<file path="config.mk">
export PLATFORM = asap7
export DESIGN_NAME = z80_ctl_sequencer
export DESIGN_NICKNAME = d
export VERILOG_FILES = /design/src/rtl/z80_ctl_sequencer.sv
export SDC_FILE = /design/constraint.sdc
export NUM_CORES = 1
export LEC_CHECK = 0
export ABC_AREA = 0
export BUFFER_PORTS_ARGS = -buffer_cell BUFx3_ASAP7_75t_R
export CAP_MARGIN = 10
export CELL_PAD_IN_SITES_DETAIL_PLACEMENT = 0
export CELL_PAD_IN_SITES_GLOBAL_PLACEMENT = 1
export CORE_MARGIN = 1.2
export CORE_UTILIZATION = 40
export CORNER = BC
export CTS_BUF_LIST = BUFx4_ASAP7_75t_R BUFx8_ASAP7_75t_R BUFx16f_ASAP7_75t_R
export DETAILED_ROUTE_END_ITERATION = 16
export HOLD_SLACK_MARGIN = 8.0
export PLACE_DENSITY = 0.86
export SLEW_MARGIN = 30
export SYNTH_ARGS = -nofsm -noshare
export SYNTH_HDL_FRONTEND = slang
export SYNTH_SLANG_ARGS = --single-unit
export TNS_END_PERCENT = 10
</file>
<file path="constraint.sdc">
# times in ps, capacitances in fF
create_clock -name clk -period 170 [get_ports clk]
set_input_delay 25.5 -clock clk [delete_from_list [all_inputs] [get_ports clk]]
set_output_delay 25.5 -clock clk [all_outputs]
set_load 2 [all_outputs]
</file>
<file path="src/rtl/z80_ctl_sequencer.sv">
// -----------------------------------------------------------------------------
// z80_ctl_sequencer
//
// Drives the Z80 control inputs (nRESET, nWAIT, nINT, nNMI, nBUSRQ) for one
// CPU. It releases reset after a programmable number of clocks. It injects
// wait states into memory and I/O cycles. It raises a level interrupt that
// the CPU clears with an INTA cycle, produces a timed NMI pulse and runs the
// bus-request handshake. Every output is a flop, so each output changes one
// clock after the input that causes it.
//
// Optional feature macro: Z80_CTL_WAIT_EN
//   defined   - the wait-state FSM and its counter are built.
//   undefined - no wait logic is built. nWAIT is tied to 1, and MEM_WAIT and
//               IO_WAIT have no effect.
//
// Parameters
//   RESET_CYCLES  clocks nRESET stays low after reset falls (1..255)
//   MEM_WAIT      wait states per memory read/write cycle (0..15)
//   IO_WAIT       wait states per I/O cycle, INTA excluded (0..15)
//   NMI_PULSE     nNMI low width in clocks (1..15)
//
// Ports
//   clk          in   CPU clock. All logic uses the rising edge.
//   reset        in   synchronous, active-high reset
//   nM1, nMREQ, nIORQ, nRD, nWR, nBUSACK
//                in   CPU status pins, active-low
//   int_req      in   one-clock pulse that requests a maskable interrupt
//   nmi_req      in   one-clock pulse that requests an NMI
//   busrq_req    in   level input; the bus is requested while it is high
//   nRESET, nWAIT, nINT, nNMI, nBUSRQ
//                out  CPU control pins, active-low, registered
//   int_pending  out  interrupt is asserted and not yet acknowledged
//   bus_granted  out  busrq_req is high and nBUSACK was sampled low
//   cpu_running  out  the reset sequence is complete
// -----------------------------------------------------------------------------
module z80_ctl_sequencer #(
    parameter int unsigned RESET_CYCLES = 3,
    parameter int unsigned MEM_WAIT     = 0,
    parameter int unsigned IO_WAIT      = 0,
    parameter int unsigned NMI_PULSE    = 4
) (
    input  logic clk,
    input  logic reset,
    input  logic nM1,
    input  logic nMREQ,
    input  logic nIORQ,
    input  logic nRD,
    input  logic nWR,
    input  logic nBUSACK,
    input  logic int_req,
    input  logic nmi_req,
    input  logic busrq_req,
    output logic nRESET,
    output logic nWAIT,
    output logic nINT,
    output logic nNMI,
    output logic nBUSRQ,
    output logic int_pending,
    output logic bus_granted,
    output logic cpu_running
);

    localparam logic [7:0] RESET_LAST = 8'(RESET_CYCLES);
    localparam logic [3:0] NMI_LOAD   = 4'(NMI_PULSE);

    typedef enum logic [0:0] {
        RST_HOLD = 1'b0,
        RST_RUN  = 1'b1
    } rst_state_t;

    rst_state_t  rst_state_r;
    logic [7:0]  rst_cnt_r;
    logic        nreset_r;
    logic        running_r;

    logic        pend_r;
    logic        nint_r;

    logic [3:0]  nmi_cnt_r;
    logic        nnmi_r;

    logic        nbusrq_r;
    logic        granted_r;

    // Every function other than the reset sequencer is held idle until the
    // CPU is running. The same condition also covers an external reset.
    logic        hold_s;
    // INTA is M1 together with IORQ. It acknowledges the interrupt and never
    // counts as an I/O cycle.
    logic        inta_s;

    assign hold_s = reset | ~running_r;
    assign inta_s = ~nM1 & ~nIORQ;

    // Reset sequencer: counts clocks after reset falls, then releases the CPU.
    // The release happens on edge RESET_CYCLES+1 after reset falls.
    always_ff @(posedge clk) begin
        if (reset) begin
            rst_state_r <= RST_HOLD;
            rst_cnt_r   <= 8'd0;
            nreset_r    <= 1'b0;
            running_r   <= 1'b0;
        end else begin
            case (rst_state_r)
                RST_HOLD: begin
                    if (rst_cnt_r == RESET_LAST) begin
                        rst_state_r <= RST_RUN;
                        nreset_r    <= 1'b1;
                        running_r   <= 1'b1;
                    end else begin
                        rst_cnt_r   <= rst_cnt_r + 8'd1;
                    end
                end
                RST_RUN: begin
                    nreset_r  <= 1'b1;
                    running_r <= 1'b1;
                end
                default: begin
                    rst_state_r <= RST_HOLD;
                    rst_cnt_r   <= 8'd0;
                    nreset_r    <= 1'b0;
                    running_r   <= 1'b0;
                end
            endcase
        end
    end

    // Interrupt latch. If a new request and INTA arrive on the same edge,
    // the new request wins and the interrupt stays pending.
    always_ff @(posedge clk) begin
        if (hold_s) begin
            pend_r <= 1'b0;
            nint_r <= 1'b1;
        end else if (int_req) begin
            pend_r <= 1'b1;
            nint_r <= 1'b0;
        end else if (inta_s) begin
            pend_r <= 1'b0;
            nint_r <= 1'b1;
        end else begin
            pend_r <= pend_r;
            nint_r <= nint_r;
        end
    end

    // NMI pulse timer. A request is accepted only when the timer is idle.
    // A request during a pulse is ignored and does not lengthen the pulse.
    always_ff @(posedge clk) begin
        if (hold_s) begin
            nmi_cnt_r <= 4'd0;
            nnmi_r    <= 1'b1;
        end else if (nmi_cnt_r != 4'd0) begin
            nmi_cnt_r <= nmi_cnt_r - 4'd1;
            nnmi_r    <= (nmi_cnt_r == 4'd1);
        end else if (nmi_req) begin
            nmi_cnt_r <= NMI_LOAD;
            nnmi_r    <= 1'b0;
        end else begin
            nmi_cnt_r <= 4'd0;
            nnmi_r    <= 1'b1;
        end
    end

    // Bus request handshake. The grant follows the request level directly,
    // so dropping busrq_req clears the grant whatever nBUSACK is doing.
    always_ff @(posedge clk) begin
        if (hold_s) begin
            nbusrq_r  <= 1'b1;
            granted_r <= 1'b0;
        end else begin
            nbusrq_r  <= ~busrq_req;
            granted_r <= busrq_req & ~nBUSACK;
        end
    end

`ifdef Z80_CTL_WAIT_EN
    localparam logic [3:0] MEM_LOAD = 4'(MEM_WAIT);
    localparam logic [3:0] IO_LOAD  = 4'(IO_WAIT);

    typedef enum logic [1:0] {
        W_IDLE  = 2'd0,
        W_STALL = 2'd1,
        W_DONE  = 2'd2
    } wait_state_t;

    wait_state_t wait_state_r;
    logic [3:0]  wait_cnt_r;
    logic        nwait_r;

    logic        mem_start_s;
    logic        io_start_s;
    logic        strobes_idle_s;
    logic [3:0]  wait_load_s;

    assign mem_start_s    = ~nMREQ & (~nRD | ~nWR);
    assign io_start_s     = ~nIORQ & nM1;
    assign strobes_idle_s = nMREQ & nIORQ & nRD & nWR;

    // Selects the wait count for the cycle type being started.
    always_comb begin
        wait_load_s = 4'd0;
        if (mem_start_s) begin
            wait_load_s = MEM_LOAD;
        end else if (io_start_s) begin
            wait_load_s = IO_LOAD;
        end else begin
            wait_load_s = 4'd0;
        end
    end

    // Wait-state FSM. The counter is loaded with N-1 so that nWAIT is low
    // for exactly N clocks. DONE blocks a restart until every strobe is high
    // again, so each bus cycle is counted once.
    always_ff @(posedge clk) begin
        if (hold_s) begin
            wait_state_r <= W_IDLE;
            wait_cnt_r   <= 4'd0;
            nwait_r      <= 1'b1;
        end else begin
            case (wait_state_r)
                W_IDLE: begin
                    if (mem_start_s | io_start_s) begin
                        if (wait_load_s == 4'd0) begin
                            wait_state_r <= W_DONE;
                        end else begin
                            wait_state_r <= W_STALL;
                            wait_cnt_r   <= wait_load_s - 4'd1;
                            nwait_r      <= 1'b0;
                        end
                    end
                end
                W_STALL: begin
                    if (wait_cnt_r == 4'd0) begin
                        wait_state_r <= W_DONE;
                        nwait_r      <= 1'b1;
                    end else begin
                        wait_cnt_r   <= wait_cnt_r - 4'd1;
                    end
                end
                W_DONE: begin
                    nwait_r <= 1'b1;
                    if (strobes_idle_s) begin
                        wait_state_r <= W_IDLE;
                    end
                end
                default: begin
                    wait_state_r <= W_IDLE;
                    wait_cnt_r   <= 4'd0;
                    nwait_r      <= 1'b1;
                end
            endcase
        end
    end

    assign nWAIT = nwait_r;
`else
    // These strobes and wait parameters are only needed by the wait FSM.
    logic unused_s;
    assign unused_s = &{1'b0, nMREQ, nRD, nWR, 4'(MEM_WAIT), 4'(IO_WAIT)};
    assign nWAIT    = 1'b1;
`endif

    assign nRESET      = nreset_r;
    assign cpu_running = running_r;
    assign nINT        = nint_r;
    assign int_pending = pend_r;
    assign nNMI        = nnmi_r;
    assign nBUSRQ      = nbusrq_r;
    assign bus_granted = granted_r;

endmodule
</file>
== Word level (Yosys, flattened, before mapping) ==
Cells that the tools add are included.
Widths: inputs -> output; s select.

* Register bits after elaboration: 19
* Bits in latches: 0
* RAM bits: 0
* Memory bits (read-only): 0
* Word-level logic and storage cells: 39
* Memories kept: 0

* Add/sub/neg operators: 2
* Multiply operators: 0
* Div/mod/pow operators: 0
* Magnitude comparators: 0
* Equal/unequal tests: 3
* Shift operators: 0
* Mux-type cells: 12
* Bitwise logic cells: 10
* Reductions and logical operators: 3

{| class="wikitable"
|+ Operator list
! operator !! number
|-
| $mux 1 || 9
|-
| $add 8x1->8 const B || 1
|-
| $eq 8x2->1 const B || 1
|-
| $not 1->1 || 7
|-
| $eq 4x1->1 const B || 1
|-
| $mux 4 || 1
|-
| $reduce_bool 4->1 || 1
|-
| $sub 4x1->4 const B || 1
|-
| $mux 3 || 1
|-
| $and 1x1->1 || 2
|-
| $ne 2x2->1 const B || 1
|-
| $pmux 1 s2 || 1
|-
| $reduce_and 2->1 || 1
|-
| $reduce_bool 2->1 || 1
|-
| $or 1x1->1 || 1
|}

== Logic depth before layout (Yosys ltp) ==
Gate-level depths: netlist of run 1.

* Word-level depth: 4
* Depth in mapped cells: 4
* Mapped depth without buffers: 4

== Least setup slack after synthesis of run 1 ==
Ideal clock, no wire load.

* Path type: register to register
* From: register rst_cnt_r[0]
* To: register rst_cnt_r[6]
* Setup time: 14.9 ps
* Arrival time: 149.0 ps
* Path slack: 6.1 ps
* Cell stages (with the launch flop): 5
* Path buffers: 0
* Cell sequence: DFFHQNx1 > OR3x1 > OR4x1 > XOR2x2 > AND2x4

* Cells in the longest elaborated chain, start to end: 3
* Elaborated cells between the ends (all ways): 4

{| class="wikitable"
|+ Ends and longest elaborated chain
! element !! RTL line !! RTL
|-
| start, declared || 72 || <nowiki>logic [7:0] rst_cnt_r;</nowiki>
|-
| start signal, assigned || 111 || <nowiki>rst_cnt_r <= rst_cnt_r + 8'd1;</nowiki>
|-
| parallel branches: the longest is 3 deep, another holds $add 8x1->8 || n/a ||
|}

Parallel ways; which one is timed is not known.
A chain may end at the register's enable or synchronous reset.

== Worst setup path in the final report of run 1 ==
* From: register rst_cnt_r[1]
* To: register rst_cnt_r[6]

The elaborated chain is that of the path after synthesis.

==> results.sh, run 1 <==
export IMPL_cp_start_kind="register"
export IMPL_fin_crit_ps=162
export IMPL_totalWireLength_um=179
export IMPL_first_iter_violations=11
export IMPL_yosysTopAreaCellShare=0.479
export IMPL_slew_headroom=0.855
export IMPL_rsz0062_at_grt="false"
export IMPL_n_fill_cell=152
export IMPL_netlist_area_um2=11.6
export IMPL_synthCells=86
export IMPL_vias=768
export IMPL_netSwitchingFraction=0.230
export IMPL_layout_setup_ws_ps=8.07
export IMPL_dpl_hpwl_um=137
export IMPL_design_area_um2=15.3
export IMPL_wire_per_inst_um=1.16
export IMPL_die_w_um=7.78
export IMPL_cts_max_path_buffers=2
export IMPL_p_comb_frac=0.144
export IMPL_drive_gt1_frac=0.431
export IMPL_setup_viol=0
export IMPL_clk_latency_ps=38
export IMPL_gp_congestion=0.456
export IMPL_dpl_cell_area_um2=14.1
export IMPL_final_util=0.562
export IMPL_grt_max_degree=11
export IMPL_max_vdd_ir_drop_v=0.00979
export IMPL_clockPowerShare=0.313
export IMPL_cp_arrival_ps=194
export IMPL_power_density_mw_per_mm2=22200
export IMPL_hp_class="in -> reg"
export IMPL_skew_ps=1.52
export IMPL_syn_area_per_cell_um2=0.134
export IMPL_outcome="finished clean"
export IMPL_synth_most_common_cell="DFFHQNx1"
export IMPL_seq_area_um2=5.54
export IMPL_synthArstFlopShare=0
export IMPL_finalCritPeriodShare=0.953
export IMPL_antenna_cells=0
export IMPL_clk_pin_slew_ps=15
export IMPL_leakagePower_nw=9.54
export IMPL_ys_top_cells_by_count="DFFHQNx1, INVx1, OA21x2, AND3x1, NOR2x1"
export IMPL_cts_sinks=19
export IMPL_multi_input_area_um2=5.13
export IMPL_worst_slew_pin_slew_ps=46.4
export IMPL_p_seq_frac=0.543
export IMPL_port_buffers=14
export IMPL_detailedPlace_worstSlack_ps=4.33
export IMPL_hold_viol=0
export IMPL_via_per_inst=4.99
export IMPL_maxCapViolCount=0
export IMPL_m2_length_um=73
export IMPL_firstDrtPassIters=2
export IMPL_start_util=0.426
export IMPL_dr_wl_m4_um=12
export IMPL_yosysWarnings=1
export IMPL_grt_pass1_vias=747
export IMPL_timing_rr_start="rst_cnt_r[1]"
export IMPL_wl_m3_um=85
export IMPL_syn_to_final_growth_pct=31.9
export IMPL_cts_tree="done"
export IMPL_p_switching_w=0.0000778
export IMPL_synth_nets=97
export IMPL_htree_levels=1
export IMPL_whs_path_depth=3
export IMPL_internal_power_w=0.000261
export IMPL_r2r_setup_slack_ps=8
export IMPL_worstPathRequired_ps=202
export IMPL_critPathKind="reg -> reg"
export IMPL_yosysUniqueCellTypes=24
export IMPL_clk_root_buffer_cell="BUFx4"
export IMPL_max_freq_mhz=6180
export IMPL_cts_buffers=3
export IMPL_synth_top_area_cell="DFFHQNx1"
export IMPL_placeableCoreArea_um2=27.1
export IMPL_r2r_cells=4
export IMPL_final_net_count=128
export IMPL_die_h_um=7.78
export IMPL_drv_slew=0
export IMPL_rows=19
export IMPL_crit_path_start="rst_cnt_r[1]"
export IMPL_die_area_um2=60.5
export IMPL_ys_ff_latch=19
export IMPL_drt_antenna_violating_nets=0
export IMPL_postCtsSetupBuffers=0
export IMPL_hp_start="reset"
export IMPL_track_usage=0.0390
export IMPL_setup_tns_ps=0
export IMPL_critPathMaxFanout=5
export IMPL_synthTopCellsByArea="DFFHQNx1, OA21x2, AND3x1"
export IMPL_worst_setup_path_end_kind="register"
export IMPL_grt_pass1_wl_um=299
export IMPL_io_pins=19
export IMPL_synth_flop_cell="DFFHQNx1"
export IMPL_grt_overflow_total=0
export IMPL_ys_seq_area_frac=0.479
export IMPL_drc=0
## state kept, by name (all words and copies together) (netlist names)
register	cells
rst_cnt_r	8
bus_granted	1
rst_state_r	1
nBUSRQ	1
nINT	1
int_pending	1
nNMI	1
nmi_cnt_r	4
cpu_running	1
## power groups by stage
| stage | Clock, W | Combinational (W) | Sequential, W |
|---|---|---|---|
| global placement | 0 | 0.0000440 | 0.000190 |
| finish | 0.000106 | 0.0000487 | 0.000184 |
| global route | 0.000113 | 0.0000515 | 0.000184 |
| detailed placement | 0 | 0.0000444 | 0.000190 |
| floorplan | 0 | 0.0000288 | 0.000191 |
| CTS | 0.000108 | 0.0000491 | 0.000184 |
## cells by family (layout without fill, tap and decap cells)
kind of cell	count (synthesis)	after routing	share of synthesized area
AOI/OAI and AO/OA	19	19	0.184
DFF	19	19	0.479
and+or+nand+nor	29	29	0.246
buffers and inverters	17	47	0.0731
other	1	1	0.00378
xor gates and xnor gates	1	1	0.0139
## cell type report
cell class | instances | share of cell area
clock buffers | 4 | 0.0268
repair buffers | 29 | 0.157
tie cells | 1 | 0.00287
well taps | 38 | 0.0727
flip-flops and latches | 19 | 0.363
inverters | 14 | 0.0411
multi-input cells | 49 | 0.337
## metrics by stage
stage,std cells,power [W],hold WS [ps]
2_1_floorplan,86,0.000220,21.5
3_3_place_gp,140,0.000234,33.0
3_5_place_dp,140,0.000234,33.0
4_1_cts,154,0.000341,8.85
5_1_grt,154,0.000349,9.92
6_report,154,0.000339,9.26
## worst max-delay path, cell delays in order (launching register included)
cell	delay, ps
DFFHQNx1	48
OR3x1	28
OR4x1	37
XOR2x2	30
AND2x4	13
## metal layers
layer  share of wire  global-route usage
M2              0.41              0.0779
M3              0.47              0.0791
M5             0.039              0.0199
M7                 0                   0
M6                 0                   0
M4             0.067              0.0139
## path summary, 6_finish.rpt
| kind | end |
|---|---|
| max | rst_cnt_r[6] |
| min | cpu_running |
| max reg2reg | rst_cnt_r[6] |
| min reg2reg | cpu_running |
## timing repair
action | in CTS | in global routing
gates resized for setup | 0 | 0
hold buffers | 10 | 0
endpoints found under the hold margin | 10 | 0
## cells in the final DEF, fill, tap and decap left out
master    count
OR3x2         1
OA211x2       3
AOI211x1      1
NAND2x1       4
INVx2         1
AO21x1        1
AND4x1        2
NOR2x1        5
TIEHIx1       1
NOR3x1        1
OA21x2        8
XOR2x2        1
BUFx2        10
DFFHQNx1     19
OR2x2         1
BUFx3        19
AND2x4        1
BUFx4         4
OR3x1         2
NAND3x1       1
AND3x2        1
OAI21x1       4
INVx1        13
AND3x1        7
AOI21x1       2
OR4x1         3
No activity file was read; power rests on OpenSTA's default activity.
==> run 2, diff against run 1 <==
--- a/config.mk
+++ b/config.mk
@@ -16,7 +16,7 @@
 export CTS_BUF_LIST = BUFx4_ASAP7_75t_R BUFx8_ASAP7_75t_R BUFx16f_ASAP7_75t_R
 export DETAILED_ROUTE_END_ITERATION = 16
 export HOLD_SLACK_MARGIN = 8.0
-export PLACE_DENSITY = 0.86
+export PLACE_DENSITY = 0.87
 export SLEW_MARGIN = 30
 export SYNTH_ARGS = -nofsm -noshare
 export SYNTH_HDL_FRONTEND = slang
==> run 2 against run 1 <==
Effect of this change:
- clock skew grew 0.44 ps
- critical path depth is the same
- via count grew 4.0%
- count of clock-buffer cells in the layout shrank 1
- hold slack gained 0.93 ps
- critical path type unchanged
- critical endpoint unchanged
- largest power group unchanged
- highest routed layer unchanged
==> results.sh, run 2 (synthesis results as in run 1) <==
export IMPL_track_usage=0.0416
export IMPL_drc=0
export IMPL_cts_resized_gates=0
export IMPL_setup_viol=0
export IMPL_htree_levels=1
export IMPL_cp_arrival_ps=184
export IMPL_worstPathRequired_ps=202
export IMPL_largest_reg_flops=8
export IMPL_rows=19
export IMPL_die_h_um=7.78
export IMPL_worst_setup_path_end_kind="register"
export IMPL_gr_usage_m3=0.0770
export IMPL_firstDrtPassIters=2
export IMPL_cts_tree="done"
export IMPL_start_util=0.426
export IMPL_outcome="finished clean"
export IMPL_clk_latency_ps=39
export IMPL_fin_crit_ps=152
export IMPL_max_freq_mhz=6580
export IMPL_drive_gt1_frac=0.441
export IMPL_gp_congestion=0.448
export IMPL_worst_slew_pin_slew_ps=47.0
export IMPL_slew_headroom=0.853
export IMPL_r2r_cells=4
export IMPL_totalWireLength_um=187
export IMPL_grt_overflow_total=0
export IMPL_die_w_um=7.78
export IMPL_dpl_hpwl_um=141
export IMPL_leakagePower_nw=9.63
export IMPL_grt_max_degree=12
export IMPL_top_usage_layer="M2"
export IMPL_vias=799
export IMPL_hold_viol=0
export IMPL_first_iter_violations=19
export IMPL_wire_per_inst_um=1.20
export IMPL_grt_util_m4=0.0167
export IMPL_r2r_end="rst_cnt_r[6]"
export IMPL_hp_class="in -> reg"
export IMPL_grt_use_m2=0.0906
export IMPL_cts_max_path_buffers=2
export IMPL_cts_buffers=3
export IMPL_io_pins=19
export IMPL_hp_start="reset"
export IMPL_die_area_um2=60.5
export IMPL_r2r_setup_slack_ps=18
export IMPL_grt_pass1_vias=774
export IMPL_skew_ps=1.96
export IMPL_clk_pin_slew_ps=17
export IMPL_placeableCoreArea_um2=27.1
export IMPL_clk_root_buffer_cell="BUFx4"
export IMPL_layout_commonest_cell="BUFx3"
export IMPL_rsz0062_at_grt="false"
export IMPL_final_cell_mix="BUFx3, DFFHQNx1, INVx1, BUFx2, OA21x2"
export IMPL_largestRegisters="rst_cnt_r (8), nmi_cnt_r (4)"
export IMPL_postCtsSetupBuffers=0
export IMPL_via_per_inst=5.12
export IMPL_holdPathEnd="rst_cnt_r[0]"
export IMPL_cp_start_kind="register"
export IMPL_whs_path_depth=3
export IMPL_max_vdd_ir_drop_v=0.00892
export IMPL_finalCritPeriodShare=0.893
export IMPL_maxCapViolCount=0
export IMPL_timing_rr_start="rst_cnt_r[2]"
export IMPL_antenna_cells=0
export IMPL_syn_to_final_growth_pct=32.9
export IMPL_power_density_mw_per_mm2=21700
export IMPL_drt_antenna_violating_nets=0
export IMPL_cts_sinks=19
export IMPL_n_fill_cell=140
export IMPL_critPathKind="reg -> reg"
export IMPL_grt_pass1_wl_um=315
export IMPL_layout_setup_ws_ps=18.1
export IMPL_drv_slew=0
export IMPL_detailedPlace_worstSlack_ps=15.5
export IMPL_ctsHoldBuffers=11
export IMPL_final_net_count=130
export IMPL_critPathMaxFanout=4
export IMPL_setup_tns_ps=0
export IMPL_top_register="rst_cnt_r"
export IMPL_port_buffers=14
run 2: cell count changes in the layout (fill, tap and decap cells not counted), sizes merged:
cell  previous run  this run
BUF             33        34
INV             14        15
run 2: critical path, stage by stage (launching register included):
cell and delay, ps:
DFFHQNx1 40, OR3x1 25, OR4x1 37, XOR2x2 29, AND2x4 13
run 2: layer usage:
metal / routed length [um] / share of wire
M6: 0 / 0
M4: 11 / 0.059
M7: 0 / 0
M3: 85 / 0.45
M5: 6 / 0.032
M2: 83 / 0.44
run 2: worst max-delay path by stage:
stage	from	end	slack, ps	cells after the start
final	rst_cnt_r[2]	rst_cnt_r[6]	18	4
after detailed placement	rst_cnt_r[2]	rst_cnt_r[6]	16	4
after global routing	rst_cnt_r[2]	rst_cnt_r[6]	14	4
after global placement	rst_cnt_r[1]	rst_cnt_r[6]	16	4
after floorplan	rst_cnt_r[0]	rst_cnt_r[6]	6	4
after CTS	rst_cnt_r[2]	rst_cnt_r[6]	18	4
run 2: stage by stage:
stage / cell area (um^2) / total power (W) / cells / util / hold WS, ps
4_1_cts: 15.4 / 0.000335 / 156 / 0.566 / 9.18
3_3_place_gp: 14.2 / 0.000236 / 141 / 0.523 / 33.0
2_1_floorplan: 11.6 / 0.000220 / 86 / - / 21.5
5_1_grt: 15.4 / 0.000344 / 156 / 0.566 / 8.98
6_report: 15.4 / 0.000334 / 156 / 0.566 / 10.2
3_5_place_dp: 14.2 / 0.000236 / 141 / 0.523 / 33.2
run 2: power breakdown:
part / total [W] / internal [W] / switching (W)
registers: 0.000183 / 0.000178 / 0.00000527
logic: 0.0000523 / 0.0000285 / 0.0000238
clock network: 0.0000982 / 0.0000444 / 0.0000539
run 2: cell type report:
type                            instances  area (um^2)  area share
Tie cell                                1       0.0437     0.00285
Clock buffer                            3        0.306      0.0199
Timing Repair Buffer                   31         2.55       0.166
Tap cell                               38         1.11      0.0721
Inverter                               14        0.627      0.0408
Clock inverter                          1       0.0583     0.00380
Multi-Input combinational cell         49         5.13       0.334
Sequential cell                        19         5.54       0.361
==> run 3, diff against run 2 <==
--- a/config.mk
+++ b/config.mk
@@ -16,7 +16,9 @@
 export CTS_BUF_LIST = BUFx4_ASAP7_75t_R BUFx8_ASAP7_75t_R BUFx16f_ASAP7_75t_R
 export DETAILED_ROUTE_END_ITERATION = 16
 export HOLD_SLACK_MARGIN = 8.0
+export MAX_ROUTING_LAYER = M5
 export PLACE_DENSITY = 0.87
+export RECOVER_POWER = 100
 export SLEW_MARGIN = 30
 export SYNTH_ARGS = -nofsm -noshare
 export SYNTH_HDL_FRONTEND = slang
==> run 3 against run 2 <==
Effect of this change:
- clock power increased by 9%
- non-clock buffer count decreased by 1
- count of clock-buffer cells in the layout increased by 1
- critical path type unchanged
- total power increased by 1.8%
- clock skew decreased by 0.38 ps
- first-iteration DRC count decreased by 47%
- critical endpoint unchanged
- largest cell class unchanged
==> results.sh, run 3 (synthesis results as in run 1) <==
export IMPL_dr_wl_m4_um=12
export IMPL_gp_congestion=0.463
export IMPL_io_pins=19
export IMPL_leakagePower_nw=9.29
export IMPL_drc=0
export IMPL_antenna_cells=0
export IMPL_largestRegisters="rst_cnt_r (8), nmi_cnt_r (4)"
export IMPL_clk_pin_slew_ps=15
export IMPL_firstDrtPassIters=2
export IMPL_max_freq_mhz=6660
export IMPL_m2_length_um=79
export IMPL_whs_path_depth=3
export IMPL_worst_slew_pin_slew_ps=47.4
export IMPL_r2r_setup_slack_ps=20
export IMPL_r2r_cells=4
export IMPL_htree_levels=1
export IMPL_syn_to_final_growth_pct=31.5
export IMPL_port_buffers=14
export IMPL_totalWireLength_um=186
export IMPL_setup_tns_ps=0
export IMPL_clk_latency_ps=38
export IMPL_cp_arrival_ps=181
export IMPL_grt_overflow_total=0
export IMPL_vias=792
export IMPL_die_w_um=7.78
export IMPL_drive_gt1_frac=0.436
export IMPL_die_area_um2=60.5
export IMPL_setup_viol=0
export IMPL_largest_reg_flops=8
export IMPL_cts_tree="done"
export IMPL_outcome="finished clean"
export IMPL_first_iter_violations=10
export IMPL_dpl_hpwl_um=138
export IMPL_finalCritPeriodShare=0.883
export IMPL_placeableCoreArea_um2=27.1
export IMPL_wire_per_inst_um=1.20
export IMPL_top_register="rst_cnt_r"
export IMPL_hp_class="in -> reg"
export IMPL_grt_max_degree=11
export IMPL_cts_max_path_buffers=2
export IMPL_rsz0062_at_grt="false"
export IMPL_fin_crit_ps=150
export IMPL_worstPathRequired_ps=201
export IMPL_cts_sinks=19
export IMPL_die_h_um=7.78
export IMPL_final_cell_mix="DFFHQNx1, BUFx2, INVx1, BUFx3, OA21x2"
export IMPL_cts_buffers=3
export IMPL_cp_start_kind="register"
export IMPL_drv_slew=0
export IMPL_grt_pass1_vias=785
export IMPL_slew_headroom=0.852
export IMPL_wl_m3_um=84
export IMPL_max_vdd_ir_drop_v=0.00987
export IMPL_track_usage=0.0542
export IMPL_whs_ps=8.83
export IMPL_worst_setup_path_end_kind="register"
export IMPL_timing_rr_start="rst_cnt_r[2]"
export IMPL_holdPathEnd="cpu_running"
export IMPL_r2r_end="rst_cnt_r[6]"
export IMPL_critPathMaxFanout=4
export IMPL_critPathKind="reg -> reg"
export IMPL_grt_pass1_wl_um=320
export IMPL_hold_viol=0
export IMPL_via_per_inst=5.11
export IMPL_start_util=0.426
export IMPL_hp_start="reset"
export IMPL_maxCapViolCount=0
export IMPL_final_net_count=129
export IMPL_skew_ps=1.58
export IMPL_power_density_mw_per_mm2=22300
export IMPL_rows=19
export IMPL_drt_antenna_violating_nets=0
export IMPL_clk_root_buffer_cell="BUFx4"
==> run 3: cell types whose count changed in the layout (fill, tap and decap cells not counted) <==
cell | before | now
INVx2 | 2 | 1
BUFx3 | 20 | 11
BUFx2 | 11 | 19
BUFx4 | 3 | 4
==> run 3: stage by stage <==
stage	setup WS, ps	power (W)	instance area (um^2)	instances	utilization
6_report	19.9	0.000339	15.2	155	0.560
5_1_grt	15.6	0.000349	15.2	155	0.560
4_1_cts	19.5	0.000343	15.3	155	0.565
3_5_place_dp	14.7	0.000236	14.2	141	0.523
3_3_place_gp	15.9	0.000236	14.2	141	0.523
2_1_floorplan	6.11	0.000220	11.6	86	-
==> run 3: final cells by class <==
class                      instances  area [um^2]
inverter                          14        0.627
tie                                1       0.0437
fill                             150         11.9
sequential                        19         5.54
tap                               38         1.11
clock buffer                       4        0.408
multi-input combinational         49         5.13
timing repair buffer              30         2.35
==> run 3: timing repair <==
item / in CTS / in global routing
gates resized for setup: 0 / 0
setup buffers: 0 / 0
endpoints found under the hold margin: 10 / 0
hold buffers: 10 / 0
==> run 3: layer usage <==
metal | GRT usage | share of wire
M7 | - | 0
M6 | - | 0
M5 | 0.0242 | 0.048
M4 | 0.0153 | 0.065
M3 | 0.0775 | 0.45
M2 | 0.0879 | 0.42
==> run 3: worst max-delay path by stage <==
| stage | from | end | cells after the start | slack [ps] |
|---|---|---|---|---|
| 2_1_floorplan | rst_cnt_r[0] | rst_cnt_r[6] | 4 | 6 |
| 3_3_place_gp | rst_cnt_r[1] | rst_cnt_r[6] | 4 | 16 |
| 3_5_place_dp | rst_cnt_r[1] | rst_cnt_r[6] | 4 | 15 |
| 4_1_cts | rst_cnt_r[1] | rst_cnt_r[6] | 4 | 20 |
| 5_1_grt | rst_cnt_r[1] | rst_cnt_r[6] | 4 | 16 |
| 6_report | rst_cnt_r[2] | rst_cnt_r[6] | 4 | 20 |
==> run 3: where the power goes <==
part	internal (W)	leakage (nW)	switching (W)	total [W]
Clock	0.0000563	0.304	0.0000506	0.000107
Sequential	0.000178	3.00	0.00000517	0.000183
Combinational	0.0000264	5.98	0.0000232	0.0000496
Total	0.000261	9.29	0.0000790	0.000339
==> run 3: critical path, stage by stage, from the launching register on <==
cell and delay (ps):
DFFHQNx1 39, OR3x1 25, OR4x1 37, XOR2x2 29
AND2x4 13
